--- src/rtl/mult_add_sched.sv ---
// Round-robin scheduler sharing one external mult_add DSP among NUM_REQ requesters.
// Latency: result 1+DSP_LATENCY cycles after grant; no back-pressure on results, grants gated by en.
// Backpressure: req_ready grants at most one requester per cycle; results are never stalled.
module mult_add_sched #(
  parameter int NUM_REQ      = 4,
  parameter int A_DATA_WIDTH = 25,
  parameter int B_DATA_WIDTH = 18,
  parameter int C_DATA_WIDTH = 48,
  parameter int P_DATA_WIDTH = 48,
  parameter int DSP_LATENCY  = 1,
  localparam int ID_W        = $clog2(NUM_REQ)
) (
  input  logic                             clk,
  input  logic                             rst_n,
  input  logic                             en,
  input  logic [NUM_REQ-1:0]               req_valid,
  output logic [NUM_REQ-1:0]               req_ready,
  input  logic [NUM_REQ*A_DATA_WIDTH-1:0]  req_a,
  input  logic [NUM_REQ*B_DATA_WIDTH-1:0]  req_b,
  input  logic [NUM_REQ*C_DATA_WIDTH-1:0]  req_c,
  output logic [A_DATA_WIDTH-1:0]          dsp_a,
  output logic [B_DATA_WIDTH-1:0]          dsp_b,
  output logic [C_DATA_WIDTH-1:0]          dsp_c,
  input  logic [P_DATA_WIDTH-1:0]          dsp_p,
  output logic                             res_valid,
  output logic [ID_W-1:0]                  res_id,
  output logic [P_DATA_WIDTH-1:0]          res_p,
  output logic                             busy
);

  localparam int STAGES = DSP_LATENCY + 1;

  logic [ID_W-1:0]              ptr;
  logic [ID_W-1:0]              ptr_nxt;
  logic [ID_W-1:0]              gnt_idx;
  logic [ID_W-1:0]              cand;
  logic                         gnt_found;
  logic                         grant;
  logic [STAGES-1:0]            tag_vld;
  logic [STAGES-1:0][ID_W-1:0]  tag_id;

  // Search upward from the pointer, wrapping at NUM_REQ-1.
  always_comb begin
    gnt_found = 1'b0;
    gnt_idx   = '0;
    cand      = '0;
    for (int k = 0; k < NUM_REQ; k++) begin
      cand = ((int'(ptr) + k) >= NUM_REQ) ? ID_W'(int'(ptr) + k - NUM_REQ)
                                          : ID_W'(int'(ptr) + k);
      if (!gnt_found && req_valid[cand]) begin
        gnt_found = 1'b1;
        gnt_idx   = cand;
      end
    end
  end

  assign grant   = rst_n && en && gnt_found;
  assign ptr_nxt = (gnt_idx == ID_W'(NUM_REQ - 1)) ? '0 : gnt_idx + 1'b1;

  always_comb begin
    req_ready = '0;
    if (grant) req_ready[gnt_idx] = 1'b1;
  end

  always_ff @(posedge clk or negedge rst_n) begin
    if (!rst_n) begin
      ptr     <= '0;
      dsp_a   <= '0;
      dsp_b   <= '0;
      dsp_c   <= '0;
      tag_vld <= '0;
      tag_id  <= '0;
    end else begin
      if (grant) begin
        ptr   <= ptr_nxt;
        dsp_a <= req_a[gnt_idx*A_DATA_WIDTH +: A_DATA_WIDTH];
        dsp_b <= req_b[gnt_idx*B_DATA_WIDTH +: B_DATA_WIDTH];
        dsp_c <= req_c[gnt_idx*C_DATA_WIDTH +: C_DATA_WIDTH];
      end
      // Tags travel alongside the op so the last stage lines up with dsp_p.
      tag_vld <= {tag_vld[STAGES-2:0], grant};
      tag_id  <= {tag_id[STAGES-2:0], gnt_idx};
    end
  end

  assign res_valid = tag_vld[STAGES-1];
  assign res_id    = tag_id[STAGES-1];
  assign res_p     = dsp_p;
  assign busy      = |tag_vld;

endmodule

--- config.mk ---
export PLATFORM = ihp-sg13g2
export DESIGN_NAME = mult_add_sched
export DESIGN_NICKNAME = d
export VERILOG_FILES = /design/src/rtl/mult_add_sched.sv
export SDC_FILE = /design/constraint.sdc
export NUM_CORES = 1
export LEC_CHECK = 0
export ABC_AREA = 1
export BUFFER_PORTS_ARGS = -buffer_cell sg13g2_buf_2
export CORE_MARGIN = 20
export CORE_UTILIZATION = 44
export DETAILED_ROUTE_END_ITERATION = 6
export PLACE_DENSITY = 0.82
export RECOVER_POWER = 50
export SETUP_SLACK_MARGIN = 0.5
export SLEW_MARGIN = 5
export SYNTH_ARGS = -nofsm -noshare
export SYNTH_HDL_FRONTEND = slang
export SYNTH_SLANG_ARGS = --single-unit
--- constraint.sdc ---
create_clock -name clk -period 3.3 [get_ports clk]
set_input_delay 0.165 -clock clk [delete_from_list [all_inputs] [get_ports clk]]
set_output_delay 0.165 -clock clk [all_outputs]
set_load 0.005 [all_outputs]
* Yosys cells after proc, flatten, opt, wreduce, memory -nomap -nowiden
Index checks and enable logic that the tools add are counted.
** Cells by class
- $lt $le $gt $ge :: 10
- Reduce and logical (&&, ||, !) cells :: 10
- Multipliers :: 3
- Shift operators :: 3
- Muxes and demuxes :: 24
- Eq/ne operators :: 1
- $add $sub $neg :: 8
** Operator list (count)
- 192-bit by 9-bit variable part select with 48-bit output :: 1
- 100-bit by 8-bit variable part select with 25-bit output :: 1
- 72-bit by 8-bit variable part select with 18-bit output :: 1
- 2-bit 2-to-1 mux :: 9
- 2-bit by 3-bit < comparator with 1-bit output, second input constant :: 5
- 3-bit >= comparator, second input constant :: 3
- 1-bit 2-to-1 mux :: 9
- 1-bit binary-select mux with 2-bit select :: 4
- 2-bit by 1-bit subtractor with 2-bit output, second input constant :: 4
- 2-bit by 5-bit multiplier with 7-bit output, second input constant :: 1
- 2-bit by 2-bit adder with 3-bit output, second input constant :: 2
- 1-bit logical AND :: 6
- 2-bit by 4-bit multiplier with 6-bit output, second input constant :: 1
- 2-bit by 2-bit multiplier with 4-bit output, second input constant :: 1
- 4-bit 2-to-1 mux :: 1
- 2-bit by 1-bit adder with 3-bit output, second input constant :: 1
- 2-bit by 3-bit >= comparator with 1-bit output, second input constant :: 1
- 1-bit zero test :: 3
- 2-bit by 1-bit adder with 2-bit output, second input constant :: 1
- 1-bit demux with 2-bit select :: 1
- 2-bit == test, second input constant :: 1
- 2-bit by 1-bit >= comparator with 1-bit output, second input constant :: 1
- 2-bit OR reduction :: 1
** Storage, ports and cells
- Word-level logic and storage cells :: 66
- Bits in registers :: 99
- Output and inout port bits :: 147

* Logic depth before layout (Yosys ltp)
Gate-level depths: netlist of the first run.
- Depth in word-level cells :: 19
- Mapped depth :: 17

* Worst setup path before layout of the first run
Ideal clock, no wire load.
- Kind :: register -> register
- Start point :: register ptr[0]
- End point :: register dsp_c[14]
- Stages on the path, launching flop included :: 15
- Required time :: 3177 ps
- Setup time :: 123 ps
- Period minus slack after synthesis :: 1415 ps
- Arrival time :: 1292 ps
- Slack :: 1885 ps
- Cells stage by stage :: dfrbpq_1 > buf_8 > buf_16 > xnor2_1 > nor2_2 > o21ai_1 > nand3_1 > buf_4 > nor2_2 > buf_8 > buf_8 > buf_16 > nand2_2 > nor2b_1 > a21oi_1
** On the way
- Cells in the longest elaborated chain, start to end :: 16
- Elaborated cells on any way between the ends :: 40
** Ends and longest elaborated chain
- start: declaration :: line 33 : logic [ID_W-1:0] ptr;
- start signal: assignment :: line 75 : ptr <= ptr_nxt;
- branches (longest 16 deep; another with 2-bit by 1-bit adder with 3-bit output)
- end signal: assignment :: line 78 : dsp_c <= req_c[gnt_idx*C_DATA_WIDTH +: C_DATA_WIDTH];
- end: declaration :: line 23 : output logic [C_DATA_WIDTH-1:0] dsp_c,
Several ways; the timed one is not identified. The select of a mux whose other input is x is not followed.
A chain may end at the register's enable or synchronous reset.

* Worst setup path after layout of the first run
- Start point :: register ptr[0]
- End point :: register dsp_b[17]
** On the way
- Cells in the longest elaborated chain, start to end :: 16
- Elaborated cells on any way between the ends :: 40
** Ends and longest elaborated chain
- branches (longest 16 deep; another with 2-bit by 1-bit adder with 3-bit output)
- end signal: assignment :: line 77 : dsp_b <= req_b[gnt_idx*B_DATA_WIDTH +: B_DATA_WIDTH];
- end: declaration :: line 22 : output logic [B_DATA_WIDTH-1:0] dsp_b,
Several ways; the timed one is not identified. The select of a mux whose other input is x is not followed.

==> results by group, run 1 <==
Status
  – Outcome: complete, but fails checks
  – Failing checks: max-fanout violations

Timing
  – Final setup skew: 3.04 ps
  – Period utilization: 71.6%
  – Max-fanout violation count: 1
  – RSZ-0062 raised after global routing: no
  – Endpoints failing hold: 0
  – Setup TNS Final: 0 ps
  – Rel. slew slack: 83.0%
  – FMAX: 423 MHz
  – Minimum clock period: 2360 ps
  – Max Slew Vio Count: 0
  – Worst Tran Pin Value: 427 ps
  – Setup-failing EPs final: 0

Setup path
  – CP arrival: 2540 ps
  – Critical path type: register to register
  – Startpoint Class: register
  – Slowest cell on crit path: nor2_2
  – Top delay family on crit path: simple AND/OR/NAND/NOR gates
  – Cell Chain, Critical Path: buf_1, nand2_1, inv_1, nor2_1, nor2_1, nor2_2, nand3_1, nand3_1, nor2_2, buf_2, buf_1, buf_1, a21oi_1, nor2b_1, nor2_1
  – Buffers and inverters on the worst path: 5
  – Critical path required time: 3480 ps
  – Setup crit end kind: register
  – Largest stage delay, worst path: 340 ps
  – Worst-path maximum fanout: 8

Detailed routing
  – Metal2 WL: 20100 um
  – First-pass detailed-route iteration total: 5
  – Metal3 wire len: 22400 um
  – WL Metal4: 1650 um
  – Wire per inst: 28.8 um
  – Initial DRC Count: 402
  – Remaining antenna violation count: 0
  – Total wire length: 44300 um
  – DRC: 0
  – Routed via count: 8700
  – Post-detailed-route via-to-cell ratio: 5.65

Final layout
  – Area of the multi-input gates: 6760 um2
  – Register area: 4850 um2
  – Most common cell after layout, fill and taps aside: buf_2
  – Layout Area Growth over Synthesis: 32.3%
  – Ant diodes: 0
  – Final net count: 1949
  – Most frequent cells in the layout: 378 x buf_2, 241 x nand3_1, 222 x buf_1
  – # fillers: 1731
  – Share of cells above drive strength 1: 26.8%

Clock tree
  – Post-CTS setup buffers: 0
  – PostCTS Resize Cnt: 0
  – H-tree levels: 4
  – CTS tree: built
  – CTS max path bufs: 2
  – CTS Root Buffer Type: buf_8
  – Reg clk slew, reported paths: 30 ps
  – CTS sink count: 99
  – Worst-skew pair later-pin latency: 300 ps
  – Hold buffer count at cts: 0
  – CTS Buf Count: 17

GRT
  – Global route overflow: 0
  – Number of global-route vias before repair: 8879
  – Initial antenna violation count: 0
  – First-pass GRT wire length: 63700 um
  – Pin count of the biggest net entering global routing: 17
  – Tot GR Track Use: 12.5%

Floorplanning
  – Die Ht: 214 um
  – Floorplan core area: 29500 um2
  – Tap cells: 0
  – Initial Utilization: 45.0%
  – Site row count: 45
  – Die Span X: 214 um
  – IO Count: 566
  – Die footprint: 45600 um2

Logic synthesis
  – Net Count, Synth: 1466
  – Seq/Total Area, Yosys: 36.6%
  – Mapped cell area: 13300 um2
  – Avg Cell Area, Syn: 12.7 um2
  – Top cells by area, synth: dfrbpq_1 37%, nand3_1 16%, a21oi_1 8.6%, nor2_1 8.5%, nand2_1 8.4%
  – Compound-Gate Fraction of Synth Area: 8.82%
  – Top cell type by total area after synthesis: dfrbpq_1
  – Simple-gate share of the synthesized area: 41.9%
  – Netlist cell types: 24
  – Post-synthesis mux area share: 0%
  – Yosys top cell area share: 36.6%
  – Yosys warning total: 1
  – Xor-xnor portion of the synthesized cell area: 0.219%
  – Number of synthesized register bits: 99
  – Largest family of logic cells by synthesized area: simple AND/OR/NAND/NOR gates
  – Top_reg_cell synth: dfrbpq_1
  – Syn Inst Count: 1047

Place
  – Port bufs: 469
  – DPL Wire Length: 38600 um
  – GPL Wtd Cong: 0.662

Flow run
  – Maxcap violations: 0

Hold path
  – Tightest Hold Check Type: input port to register
-- tightest hold or removal path, cell delays in order --
cell	delay, ps
buf_2	60
a21oi_1	70
a21oi_1	60
-- synthesized netlist by cell type, types with 2 or more instances --
| cell type | count |
|---|---|
| o21ai_1 | 3 |
| nand2_1 | 154 |
| nand2_2 | 12 |
| nor3_1 | 2 |
| nor2_2 | 3 |
| buf_2 | 33 |
| dfrbpq_1 | 99 |
| nand3_1 | 241 |
| nor2b_1 | 97 |
| nand2b_1 | 4 |
| buf_1 | 68 |
| buf_4 | 9 |
| a21oi_1 | 126 |
| buf_16 | 2 |
| nor2_1 | 155 |
| buf_8 | 24 |
| inv_1 | 8 |
-- kinds of logic (layout without fill, tap and decap cells) --
| group | Yosys count | after routing |
|---|---|---|
| xor+xnor | 2 | 2 |
| simple gates | 671 | 671 |
| flops | 99 | 99 |
| compound gates | 129 | 129 |
| buf+inv | 146 | 640 |
-- through the flow --
| stage | instance area [um2] | cells | utilization [%] | hold slack, ps | setup WS, ps |
|---|---|---|---|---|---|
| after floorplan | 13300 | 1047 | - | 184 | 1890 |
| after global placement | 16900 | 1511 | 57.3 | 185 | 1060 |
| after detailed placement | 16900 | 1511 | 57.3 | 189 | 931 |
| after CTS | 17700 | 1541 | 60.1 | 70.4 | 904 |
| after global routing | 17500 | 1541 | 59.5 | 72.6 | 714 |
| final | 17500 | 1541 | 59.5 | 90.8 | 938 |
-- routing by layer --
layer   up-vias  share of wire (%)  GRT usage [%]
Metal1     4463                  -              -
Metal2     3937                 45           27.6
Metal3      292                 51           22.3
Metal4        8                3.7          0.441
Metal5        -               0.30          0.108
-- state kept, by name (all words and copies together), names as in the netlist --
| signal | flops |
|---|---|
| dsp_b | 18 |
| res_id | 2 |
| dsp_a | 25 |
| ptr | 2 |
| dsp_c | 48 |
| tag_id | 2 |
| tag_vld | 2 |
-- area by class of cell --
cell class	count	share of cell area [%]
multi-input combinational	802	38.5
clock buffer	17	4.27
inverter	10	0.414
sequential	99	27.6
clock inverter	13	0.403
timing repair buffer	600	28.7
-- path summary, 6_finish.rpt --
path / depth (start not counted) / slack (ps) / to / startpoint
setup / recovery: 15 / 940 / dsp_b[17] / ptr[0]
hold / removal: 3 / 90 / dsp_a[12] / req_a[12]
setup reg to reg: 15 / 940 / dsp_b[17] / ptr[0]
hold reg to reg: 0 / 190 / res_id[0] / tag_id[0]
max in group asynchronous: 6 / 2120 / dsp_a[7] / rst_n
min in group asynchronous: 2 / 250 / dsp_a[24] / rst_n
Power of run 1 is not shown: default switching activity piles up to over one toggle a cycle in this logic, so the estimate is an artifact.
==> run 2, diff against run 1 <==
- clock period: 3.3 -> 2.2 ns (I/O delays scaled with it)
==> results by group, run 2 (synthesis gave the netlist of run 1 again) <==
Place
  – DPL Wire Length: 39400 um (was 38600 um)
  – GPL Wtd Cong: 0.650 (was 0.662)
  – Place WS: 117 ps (was 931 ps)
  – Cell count after placement: 1528 (was 1511)
  – Port bufs: 469 (unchanged)

Flow run
  – Maxcap violations: 0 (unchanged)

Detailed routing
  – Post-detailed-route via-to-cell ratio: 5.79 (was 5.65)
  – Initial DRC Count: 519 (was 402)
  – Routed via count: 9248 (was 8700)
  – First-pass detailed-route iteration total: 5 (unchanged)
  – DRC: 0 (unchanged)
  – Wire per inst: 30.2 um (was 28.8 um)
  – Total wire length: 48300 um (was 44300 um)
  – Remaining antenna violation count: 0 (unchanged)

Final layout
  – Most frequent cells in the layout: 427 x buf_2, 241 x nand3_1, 155 x buf_1 (was 378 x buf_2, 241 x nand3_1, 222 x buf_1)
  – Ant diodes: 0 (unchanged)
  – Layout Area Growth over Synthesis: 47.5% (was 32.3%)
  – Largest register by flop count: dsp_c (unchanged)
  – Largest regs: dsp_c (48), dsp_a (25), dsp_b (18) (unchanged)
  – Finished Core Util: 66.3% (was 59.5%)
  – Most common cell after layout, fill and taps aside: buf_2 (unchanged)
  – Share of cells above drive strength 1: 36.7% (was 26.8%)
  – Final std cells w/o fill: 1597 (was 1541)
  – Final net count: 2005 (was 1949)
  – Max reg flops: 48 (unchanged)

Clock tree
  – Hold buffer count at cts: 0 (unchanged)
  – CTS tree: built (unchanged)
  – CTS max path bufs: 2 (unchanged)
  – CTS Buf Count: 17 (unchanged)
  – CTS sink count: 99 (unchanged)
  – Worst-skew pair later-pin latency: 300 ps (about the same)
  – CTS Root Buffer Type: buf_8 (unchanged)
  – H-tree levels: 4 (unchanged)
  – Reg clk slew, reported paths: 30 ps (about the same)

Setup path
  – Worst-path maximum fanout: 8 (unchanged)
  – Critical path type: register to primary output (was register to register)
  – CP arrival: 1650 ps (was 2540 ps)
  – Critical path required time: 2090 ps (was 3480 ps)
  – Setup crit end kind: primary output (was register)
  – Startpoint Class: register (unchanged)

Floorplanning
  – Initial Utilization: 45.0% (unchanged)
  – Die Ht: 214 um (unchanged)
  – Site row count: 45 (unchanged)
  – Die footprint: 45600 um2 (unchanged)
  – Die Span X: 214 um (unchanged)
  – IO Count: 566 (unchanged)
  – Tap cells: 0 (unchanged)
  – Floorplan core area: 29500 um2 (unchanged)

Status
  – Failing checks: max-fanout violations (unchanged)
  – Outcome: complete, but fails checks (unchanged)

Timing
  – Final setup skew: 1.64 ps (was 3.04 ps)
  – Max-fanout violation count: 1 (unchanged)
  – Endpoints failing hold: 0 (unchanged)
  – Setup-failing EPs final: 0 (unchanged)
  – Period utilization: 79.9%
  – Minimum clock period: 1760 ps
  – FMAX: 569 MHz
  – Worst setup margin: 443 ps (was 938 ps)
  – Rel. slew slack: 89.7% (was 83.0%)
  – Setup TNS Final: 0 ps (unchanged)
  – RSZ-0062 raised after global routing: yes (was no)
  – Worst Tran Pin Value: 258 ps (was 427 ps)
  – Max Slew Vio Count: 0 (unchanged)

Hold path
  – Tightest Hold Check Type: input port to register (unchanged)

GRT
  – Global route overflow: 0 (unchanged)
  – Initial antenna violation count: 0 (unchanged)
  – First-pass GRT wire length: 66100 um (was 63700 um)
  – Pin count of the biggest net entering global routing: 17 (unchanged)
  – Tot GR Track Use: 13.0% (was 12.5%)
  – Number of global-route vias before repair: 9108 (was 8879)
[run 2: changes by cell type in the layout (fill, tap and decap cells not counted), moves of 9 or more]
cell and change:
nor2_1 -9, buf_4 +23, buf_1 -67, nand2_2 +24, buf_2 +49, buf_16 +15
nor2_2 +9, nand2_1 -24, buf_8 +36
[run 2: through the flow]
stage / hold slack, ps / cell area, um2
2_1_floorplan: 184 / 13300
3_3_place_gp: 187 / 17100
3_5_place_dp: 186 / 17100
4_1_cts: 15.6 / 18400
5_1_grt: 19.2 / 19600
6_report: 35.8 / 19600
[run 2: final timing paths]
check	slack, ps	endpoint	cells after the start	from
max in group asynchronous	1030	dsp_b[6]	5	rst_n
worst max register to register	450	dsp_a[14]	15	ptr[0]
worst min-delay path	40	dsp_c[8]	3	req_c[8]
worst min register to register	190	res_id[1]	0	tag_id[1]
min in group asynchronous	150	dsp_c[14]	1	rst_n
worst max-delay path	440	req_ready[3]	12	ptr[0]
[run 2: routing by layer]
metal	track usage [%]	wire [um]
Metal2	29.2	22500
Metal3	22.7	23200
Metal4	0.705	2640
Metal5	0	21
[run 2: cell type report]
class | instances | area [um2]
sequential | 99 | 4850
clock buffer | 17 | 749
timing repair buffer | 656 | 6860
inverter | 10 | 79.8
clock inverter | 13 | 70.8
fill | 1505 | 9920
multi-input combinational | 802 | 6940
[run 2: repair_timing]
| item | in CTS | in global routing |
|---|---|---|
| cloned | 0 | 0 |
| setup endpoints to repair | 96 | 95 |
| gates resized for setup | 79 | 170 |
| setup buffers | 15 | 24 |
| pin swaps | 10 | 39 |
| hold endpoints to repair | 0 | 0 |
[run 2: critical path, cell delays in order (launching register included)]
cell and delay (ps):
dfrbpq_2 240, buf_1 100, xor2_1 190, nor2_2 70, nor2_2 80, nand2_2 60
nand3_1 60, nand2_2 100, buf_8 110, buf_16 80, buf_16 70, nor3_2 90
buf_2 110
Power of run 2 is left out for the same reason.
==> run 3, diff against run 2 <==
- ABC_AREA: 1 -> 0
- PLACE_DENSITY: 0.82 -> 0.81
- clock period: 2.2 -> 1.7 ns (I/O delays scaled with it)
==> results by group, run 3 <==
Status
  – Outcome: complete, but fails checks (unchanged)
  – Failing checks: max-fanout violations (unchanged)

Clock tree
  – CTS sink count: 99 (unchanged)
  – Worst-skew pair later-pin latency: 300 ps (about the same)
  – CTS Buf Count: 17 (unchanged)
  – CTS max path bufs: 2 (unchanged)
  – CTS Root Buffer Type: buf_8 (unchanged)
  – CTS tree: built (unchanged)
  – Reg clk slew, reported paths: 30 ps (about the same)
  – H-tree levels: 4 (unchanged)

Detailed routing
  – Total wire length: 49200 um (was 48300 um)
  – Routed via count: 9290 (was 9248)
  – Post-detailed-route via-to-cell ratio: 6.20 (was 5.79)
  – Remaining antenna violation count: 0 (unchanged)
  – DRC: 0 (unchanged)
  – Wire per inst: 32.8 um (was 30.2 um)
  – Initial DRC Count: 657 (was 519)
  – First-pass detailed-route iteration total: 5 (unchanged)

Timing
  – Setup-failing EPs final: 0 (unchanged)
  – Endpoints failing hold: 0 (unchanged)
  – Period utilization: 86.6%
  – Minimum clock period: 1470 ps
  – FMAX: 679 MHz
  – RSZ-0062 raised after global routing: yes (unchanged)
  – Worst Tran Pin Value: 328 ps (was 258 ps)
  – Hold Slack: 19.8 ps (was 35.8 ps)
  – Rel. slew slack: 86.9% (was 89.7%)
  – Max Slew Vio Count: 0 (unchanged)
  – Final setup skew: 2.97 ps (was 1.64 ps)
  – Max-fanout violation count: 1 (unchanged)
  – Setup TNS Final: 0 ps (unchanged)

Final layout
  – Largest regs: dsp_c (48), dsp_a (25), dsp_b (18) (unchanged)
  – Max reg flops: 48 (unchanged)
  – Largest register by flop count: dsp_c (unchanged)
  – Layout Area Growth over Synthesis: 37.5% (was 47.5%)
  – Share of cells above drive strength 1: 38.8% (was 36.7%)
  – Most common cell after layout, fill and taps aside: buf_2 (unchanged)
  – Ant diodes: 0 (unchanged)
  – Most frequent cells in the layout: 466 x buf_2, 198 x inv_1, 146 x buf_1 (was 427 x buf_2, 241 x nand3_1, 155 x buf_1)
  – Final net count: 1907 (was 2005)

Logic synthesis
  – Top cell type by total area after synthesis: dfrbpq_1 (unchanged)
  – Syn Inst Count: 932 (was 1047)
  – Top cells by area, synth: dfrbpq_1 35%, a221oi_1 9.8%, buf_8 9.2%, and3_1 8.3%, inv_1 7.3% (was dfrbpq_1 37%, nand3_1 16%, a21oi_1 8.6%, nor2_1 8.5%, nand2_1 8.4%)
  – Post-synth top cells: 185 x inv_1, 99 x dfrbpq_1, 96 x o21ai_1 (was 241 x nand3_1, 155 x nor2_1, 154 x nand2_1)
  – Seq/Total Area, Yosys: 35.0% (was 36.6%)
  – Netlist cell types: 30 (was 24)
  – Top-count cell post-synth: inv_1 (was nand3_1)
  – Yosys warning total: 1 (unchanged)
  – Number of synthesized register bits: 99 (unchanged)
  – Avg Cell Area, Syn: 14.9 um2 (was 12.7 um2)
  – Yosys top cell area share: 35.0% (was 36.6%)
  – Mapped cell area: 13900 um2 (was 13300 um2)
  – Net Count, Synth: 1351 (was 1466)
  – Top_reg_cell synth: dfrbpq_1 (unchanged)

Place
  – Port bufs: 469 (unchanged)
  – DPL Wire Length: 40100 um (was 39400 um)
  – GPL Wtd Cong: 0.638 (was 0.650)

GRT
  – Initial antenna violation count: 0 (unchanged)
  – Pin count of the biggest net entering global routing: 17 (unchanged)
  – First-pass GRT wire length: 68900 um (was 66100 um)
  – Number of global-route vias before repair: 9005 (was 9108)
  – Tot GR Track Use: 13.0% (about the same)
  – Global route overflow: 0 (unchanged)

Floorplanning
  – Site row count: 46 (was 45)
  – Die footprint: 47300 um2 (was 45600 um2)
  – Initial Utilization: 45.1% (was 45.0%)
  – Floorplan core area: 30800 um2 (was 29500 um2)
  – Die Span X: 218 um (was 214 um)
  – IO Count: 566 (unchanged)
  – Die Ht: 218 um (was 214 um)
  – Tap cells: 0 (unchanged)

Setup path
  – Critical path type: register to register (was register to primary output)
  – CP arrival: 1630 ps (was 1650 ps)
  – Critical path required time: 1860 ps (was 2090 ps)
  – Worst-path maximum fanout: 4 (was 8)
  – Setup crit end kind: register (was primary output)
  – Startpoint Class: register (unchanged)

Pwr
  – IR Drop Worst-Case VDD: 7.22 mV
  – PD cells: 487 nW/um2
  – LEAKAGE: 890 nW

Hold path
  – Tightest Hold Check Type: input port to register (unchanged)

Flow run
  – Maxcap violations: 0 (unchanged)
run 3: critical path, cell delays in order (launching register included):
cell	delay [ps]
dfrbpq_2	240
inv_8	40
o21ai_1	120
a221oi_1	110
buf_2	110
buf_8	80
buf_8	70
buf_1	60
buf_1	60
buf_2	80
a221oi_1	250
a22oi_1	120
run 3: what timing repair did:
action / in CTS / in global routing
pin swaps: 14 / 62
setup buffers: 22 / 18
resized for setup: 77 / 112
setup endpoints to repair: 96 / 96
hold endpoints to repair: 0 / 0
hold buffers: 0 / 0
run 3: kinds of logic after synthesis:
logic type	Yosys count	synth area share (%)
AO/OA/AOI/OAI	376	29.8
buffers and inverters	338	25.0
AND/OR/NAND/NOR	119	10.2
flip-flops	99	35.0
run 3: final cells by class:
cell class | instances | area (um2)
fill | 1629 | 11700
timing repair buffer | 685 | 6760
multi-input combinational | 495 | 5590
sequential | 99 | 4850
inverter | 190 | 1070
clock buffer | 17 | 749
clock inverter | 13 | 70.8
run 3: layer usage:
| metal | GRT usage [%] | routed length (um) |
|---|---|---|
| Metal4 | 0.518 | 2380 |
| Metal3 | 22.1 | 23200 |
| Metal2 | 30.1 | 23600 |
| Metal5 | 0 | 4 |
run 3: per-stage QoR:
stage	utilization [%]	total power, W	area (um2)	setup WS, ps	instances
floorplan	-	0.00581	13900	598	932
global placement	55.5	0.00653	17100	272	1429
detailed placement	55.5	0.00661	17100	234	1429
CTS	59.6	0.00897	18400	364	1481
global route	62.0	0.00970	19100	182	1499
finish	62.0	0.00929	19100	228	1499
run 3: power by group:
part	switching (W)	internal, W
sequential	0.000204	0.00382
combinational	0.00154	0.00154
clock	0.000744	0.00143
total	0.00249	0.00680
run 3: final timing paths:
check | end | depth (start not counted) | start | slack (ps)
min reg2reg | res_id[0] | 0 | tag_id[0] | 190
max in group asynchronous | dsp_c[10] | 4 | rst_n | 680
max | dsp_c[28] | 11 | ptr[1] | 230
min in group asynchronous | dsp_b[9] | 1 | rst_n | 170
max reg2reg | dsp_c[28] | 11 | ptr[1] | 230
min | dsp_c[47] | 3 | req_c[143] | 20
No activity file was read; power rests on OpenSTA's default activity.
